File: src/rtl/operand_fetch.sv
// operand_fetch: register-file read and operand select, ahead of the ALU.
//
// It reads the rs1 and rs2 registers, with bypass from the writeback port
// in the same cycle. It picks operand B from the immediate or from rs2, and
// captures the result in a one-entry valid/ready output register.
//
// Ports
//   clk, rst_n                 clock, asynchronous active-low reset
//   in_valid / in_ready        handshake from decode
//   in_rs1, in_rs2             source register addresses
//   in_imm, in_use_imm         immediate and operand-B select
//   in_op, in_rd               opcode and destination, passed through
//   wb_en, wb_addr, wb_data    register-file write port
//   out_valid / out_ready      handshake toward the ALU
//   out_a, out_b, out_op, out_rd  registered operand bundle
module operand_fetch #(
  parameter int WIDTH = 32,
  parameter int NREGS = 32
) (
  input  logic             clk,
  input  logic             rst_n,
  input  logic             in_valid,
  output logic             in_ready,
  input  logic [4:0]       in_rs1,
  input  logic [4:0]       in_rs2,
  input  logic [WIDTH-1:0] in_imm,
  input  logic             in_use_imm,
  input  logic [2:0]       in_op,
  input  logic [4:0]       in_rd,
  input  logic             wb_en,
  input  logic [4:0]       wb_addr,
  input  logic [WIDTH-1:0] wb_data,
  output logic             out_valid,
  input  logic             out_ready,
  output logic [WIDTH-1:0] out_a,
  output logic [WIDTH-1:0] out_b,
  output logic [2:0]       out_op,
  output logic [4:0]       out_rd
);

  typedef enum logic {
    ST_EMPTY = 1'b0,
    ST_FULL  = 1'b1
  } state_t;

  state_t           state_r;
  state_t           state_nxt_s;
  logic [WIDTH-1:0] regs_r [NREGS];
  logic [WIDTH-1:0] rs1_val_s;
  logic [WIDTH-1:0] rs2_val_s;
  logic [WIDTH-1:0] opb_s;
  logic             wr_en_s;
  logic             accept_s;

  // Register 0 is never written, so its flops stay at their reset value of 0.
  assign wr_en_s  = wb_en && (wb_addr != 5'd0);
  assign in_ready = (state_r == ST_EMPTY) || out_ready;
  assign accept_s = in_valid && in_ready;
  assign out_valid = (state_r == ST_FULL);

  // Register-file reads, with bypass of a same-cycle writeback.
  always_comb begin
    rs1_val_s = '0;
    rs2_val_s = '0;
    if (in_rs1 == 5'd0) begin
      rs1_val_s = '0;
    end else if (wb_en && (wb_addr == in_rs1)) begin
      rs1_val_s = wb_data;
    end else if (32'(in_rs1) < NREGS) begin
      rs1_val_s = regs_r[in_rs1];
    end else begin
      rs1_val_s = '0;
    end
    if (in_rs2 == 5'd0) begin
      rs2_val_s = '0;
    end else if (wb_en && (wb_addr == in_rs2)) begin
      rs2_val_s = wb_data;
    end else if (32'(in_rs2) < NREGS) begin
      rs2_val_s = regs_r[in_rs2];
    end else begin
      rs2_val_s = '0;
    end
    if (in_use_imm) begin
      opb_s = in_imm;
    end else begin
      opb_s = rs2_val_s;
    end
  end

  // Register-file storage. Writeback runs every cycle, whatever the
  // handshake state is.
  always_ff @(posedge clk or negedge rst_n) begin
    if (!rst_n) begin
      for (int i = 0; i < NREGS; i++) begin
        regs_r[i] <= '0;
      end
    end else if (wr_en_s && (32'(wb_addr) < NREGS)) begin
      regs_r[wb_addr] <= wb_data;
    end
  end

  // Next state of the output stage. A simultaneous drain and accept keeps
  // the stage FULL.
  always_comb begin
    state_nxt_s = state_r;
    case (state_r)
      ST_EMPTY: begin
        if (accept_s) begin
          state_nxt_s = ST_FULL;
        end else begin
          state_nxt_s = ST_EMPTY;
        end
      end
      ST_FULL: begin
        if (accept_s) begin
          state_nxt_s = ST_FULL;
        end else if (out_ready) begin
          state_nxt_s = ST_EMPTY;
        end else begin
          state_nxt_s = ST_FULL;
        end
      end
      default: state_nxt_s = ST_EMPTY;
    endcase
  end

  // Output-stage state register.
  always_ff @(posedge clk or negedge rst_n) begin
    if (!rst_n) begin
      state_r <= ST_EMPTY;
    end else begin
      state_r <= state_nxt_s;
    end
  end

  // Operand bundle. Operands are captured only at accept and held
  // otherwise, so later writebacks do not disturb a stalled bundle.
  always_ff @(posedge clk or negedge rst_n) begin
    if (!rst_n) begin
      out_a  <= '0;
      out_b  <= '0;
      out_op <= 3'd0;
      out_rd <= 5'd0;
    end else if (accept_s) begin
      out_a  <= rs1_val_s;
      out_b  <= opb_s;
      out_op <= in_op;
      out_rd <= in_rd;
    end
  end

endmodule

File: config.mk
export PLATFORM = ihp-sg13g2
export DESIGN_NAME = operand_fetch
export DESIGN_NICKNAME = d
export VERILOG_FILES = /design/src/rtl/operand_fetch.sv
export SDC_FILE = /design/constraint.sdc
export NUM_CORES = 2
export LEC_CHECK = 0
export BUFFER_PORTS_ARGS = -buffer_cell sg13g2_buf_2
export CAP_MARGIN = 20
export CORE_UTILIZATION = 62
export DETAILED_ROUTE_END_ITERATION = 12
export PLACE_DENSITY = 0.83
export SYNTH_ARGS = -nofsm -noshare
export SYNTH_HDL_FRONTEND = slang
export SYNTH_SLANG_ARGS = --single-unit
File: constraint.sdc
create_clock -name clk -period 1.6 [get_ports clk]
set_clock_uncertainty 0.1 [all_clocks]
set_input_delay 0.16 -clock clk [delete_from_list [all_inputs] [get_ports clk]]
set_output_delay 0.16 -clock clk [all_outputs]
set_load 0.01 [all_outputs]
==> results.txt <==
STA classifies the critical path endpoint as a register. The total leakage power came out at 3980 nW. The setup slack at placement came out at -0.290 ns.

The height of the chip came out at 447 um. The number of max-capacitance violations reported came out at 0. The worst path uses between 90% and 100% of the clock period. The maximum number of pins on one net before global-route repair is 17.

The last weighted congestion value of the routability-driven placer is 0.569. The clock period minus worst slack came out at 1.58 ns. Detailed routing placed a total of 128000 um of wire on Metal3.

The post-synthesis register bit count came out at approximately 1100. The depth of the most critical reg-to-reg path came out at 9. The number of DRC markers after the initial detailed-route iteration came out at ~4500.

The commonest non-fill, non-tap cell in the layout is sg13g2_mux2_1. The proportion of synthesized chip area in sequential cells came out at 49.5%. The worst register-to-register path begins at out_valid. The primary flip-flop cell chosen by synthesis mapping is sg13g2_dfrbpq_1. The final worst-path setup slack is about 0.025 ns. The synthesized design devotes to its leading area cell type between 40% and 50% of total area. The final reports fail on max-fanout violations. Headroom to the max-slew limit came out at 81.5%. The design draws 83.1 mW. The synthesized netlist occupies a cell area of 0.105 sq mm. The area inside the core boundary came out at 0.168 sq mm. The effective utilization at floorplan came out at 62.6%. The first-pass GRT wire length is 406000 um. The area growth from synthesis to layout is 19.4%. The total CTS buffers is 183. The kind of start point of the critical path is a register.

The worst-path maximum fanout came out at 7. The number of setup buffers added after CTS is 0. The fraction of layout cells with a size suffix above 1 is between 15 and 20%. The via count of the first global-routing pass is 43300. Clock-pin slew was measured on the worst setup and hold paths at 0.03 ns.

The floorplan has 108 rows. The worst hold path terminates at out_a[14]. The width of the chip came out at about 450 um. Across the VDD grid, the largest voltage drop is roughly 12 mV. In this run the register-to-register setup slack is 0.02 ns. The overall via count from detail_route came out at 44300. The cell depth of the worst min-delay path is 4.

The hold path startpoint is in_rs1[4]. The worst setup path is of the reg -> reg kind. The count of cell types in the netlist came out at 35.

The number of nets in the synthesized netlist is 4174. The number of warnings printed during yosys synthesis came out at 1. For the pin with the worst max-slew slack, the measured transition is roughly 0.46 ns. Setup repair after global routing could not meet its margin everywhere. The detailed-routing wirelength on Metal2 is 132000 um.

The CTS sink count came out at 1065. The detailed placer's ending HPWL is ~210000 um. The cell at the root of the clock tree is sg13g2_buf_16.

The number of antenna diodes in the final layout is 0. The max-fanout violation count came out at 1. The number of remaining DRC errors came out at 0. The flow inserted 0 tap cells. The number of iterations in the first detailed-routing pass is 8.

The worst register-to-register path ends at out_b[30]. The number of input and output port buffers inserted came out at between 150 and 200. The final-report max-slew violation count is 0. Summed over all instances, the cell type with the most area after synthesis is sg13g2_dfrbpq_1. In this run the count of I/O pins placed on the die edge is 167. In the detailed route, the total length drawn on Metal4 is 30300 um. The run finished, with violations left. In this run the worst hold path is classified as in -> reg. TritonCTS built the clock tree. Leaving out fill and tap cells, the most frequent cells in the layout are sg13g2_mux2_1 (1131), sg13g2_dfrbpq_1 (1065), sg13g2_buf_1 (536). The highest clock rate came out at 635 MHz.

Setup violations remaining at the end of the flow were counted as 0. Ranked by total cell area, the synthesized netlist is headed by sg13g2_dfrbpq_1 (50%), sg13g2_mux2_1 (19%), sg13g2_mux4_1 (17%). The clock tree buffer depth came out at 4. The power density over cell area came out at 661 mW/mm^2. The routed length per placed instance is approximately 56 um. At the worst endpoint, the required time is about 1.8 ns. Each instance of the synthesized netlist takes up on average 25.8 sq um. The source-to-sink clock delay at the later pin of the worst-skew pair is 0.43 ns. The total count of hold-check failures in the final report is 0.

The overall die area is around 0.2 sq mm. The leftover overflow at the end of global routing came out at 0. The total detailed-routing wirelength came out at just under 300000 um. The number of levels the H-tree was split into is 5.

STA puts the critical path data arrival time at ~1.8 ns. Synthesis produced a netlist whose cell count is 4081. The initial antenna violation count is 0. The mean number of vias per cell came out at 8.57. The final layout contains between 5000 and 6000 nets. The global-route usage over all layers came out at between 10% and 20%. The count of nets left with antenna violations once routing finished came out at 0.
==> per-stage QoR <==
| step | setup TNS (ns) | std cells | instance area (sq um) | utilization (%) | hold slack, ns |
|---|---|---|---|---|---|
| 6_report | 0 | 5172 | 126000 | 74.8 | 0.112 |
| 5_1_grt | -0.00199 | 5172 | 126000 | 74.8 | 0.00965 |
| 4_1_cts | 0 | 5172 | 126000 | 74.8 | 0.0117 |
| 3_5_place_dp | -32.38 | 4907 | 116000 | 69.0 | 0.183 |
| 3_3_place_gp | -15.87 | 4905 | 116000 | 68.9 | 0.182 |
| 2_1_floorplan | 0 | 4081 | 105000 | - | 0.157 |
==> repair_timing <==
action / 4_1_cts / 5_1_grt
setup endpoints to repair: 2 / 8
hold buffers: 74 / 0
endpoints found under the hold margin: 331 / 0
pin swaps: 0 / 1
gates resized for setup: 2 / 8
==> kinds of logic (layout without fill, tap and decap cells) <==
kind of cell,Yosys count,in the layout,synth area share [%]
DFF,1065,1065,49.5
buffers and inverters,551,1642,5.91
and+or+nand+nor,427,427,3.54
xor gates and xnor gates,10,10,0.138
muxes,1604,1604,36.6
AOI/OAI and AO/OA,424,424,4.28
==> cells in the mapped netlist, types with 8 or more instances <==
library cell	count
sg13g2_nand4_1	22
sg13g2_o21ai_1	165
sg13g2_nand3_1	34
sg13g2_dfrbpq_1	1065
sg13g2_a221oi_1	69
sg13g2_buf_1	167
sg13g2_inv_1	40
sg13g2_nand3b_1	15
sg13g2_and2_1	18
sg13g2_xor2_1	8
sg13g2_or2_1	8
sg13g2_a21oi_1	51
sg13g2_a22oi_1	116
sg13g2_buf_2	153
sg13g2_nor2_1	98
sg13g2_or3_1	8
sg13g2_buf_8	65
sg13g2_nand2_1	106
sg13g2_a21o_1	23
sg13g2_buf_4	122
sg13g2_nor4_1	11
sg13g2_nor2b_1	23
sg13g2_mux2_1	1131
sg13g2_nand2b_1	49
sg13g2_nor3_1	17
sg13g2_mux4_1	473
==> sequential cells by signal (all words and copies together), names as in the netlist <==
signal     flops
out_b         32
out_a         32
regs_r       992
out_op         3
out_rd         5
out_valid      1
==> where the power goes <==
group,total [mW],switching (mW),internal (mW)
logic,11.4,4.59,6.78
registers,45.7,2.96,42.7
clock network,26.0,8.76,17.3
total,83.1,16.3,66.8
==> layout make-up <==
cell class / instances / area [sq um]
clock inverters: 1 / 5.44
flip-flops and latches: 1065 / 52200
clock buffers: 190 / 8620
repair buffers: 1409 / 17800
fillers: 5618 / 42300
multi-input cells: 2465 / 46900
inverters: 42 / 232
==> metal layers <==
layer | global-route usage (%) | vias to the layer above | part of all wire [%]
Metal4 | 3.20 | 94 | 10
Metal5 | 0.0236 | - | 0.26
Metal1 | - | 19100 | -
Metal3 | 28.6 | 3119 | 44
Metal2 | 42.3 | 22100 | 45
==> worst max path at each step <==
stage                endpoint  startpoint  slack, ns
floorplan           out_a[26]   in_rs1[2]       0.15
global placement     out_b[0]   in_rs2[0]      -0.27
detailed placement   out_b[0]   in_rs2[0]      -0.29
CTS                  out_b[5]   out_valid      0.008
global route        out_b[30]   out_valid     -0.002
finish              out_b[30]   out_valid       0.02
==> critical path, stage by stage (launching register included) <==
cell and delay [ns]:
sg13g2_dfrbpq_1 0.17, sg13g2_nand2b_1 0.07, sg13g2_nand2_1 0.09, sg13g2_buf_8 0.12, sg13g2_nor2_1 0.14, sg13g2_buf_2 0.21, sg13g2_buf_8 0.13, sg13g2_a22oi_1 0.18
sg13g2_buf_2 0.13, sg13g2_o21ai_1 0.07
(Power assumes the default switching activity.)
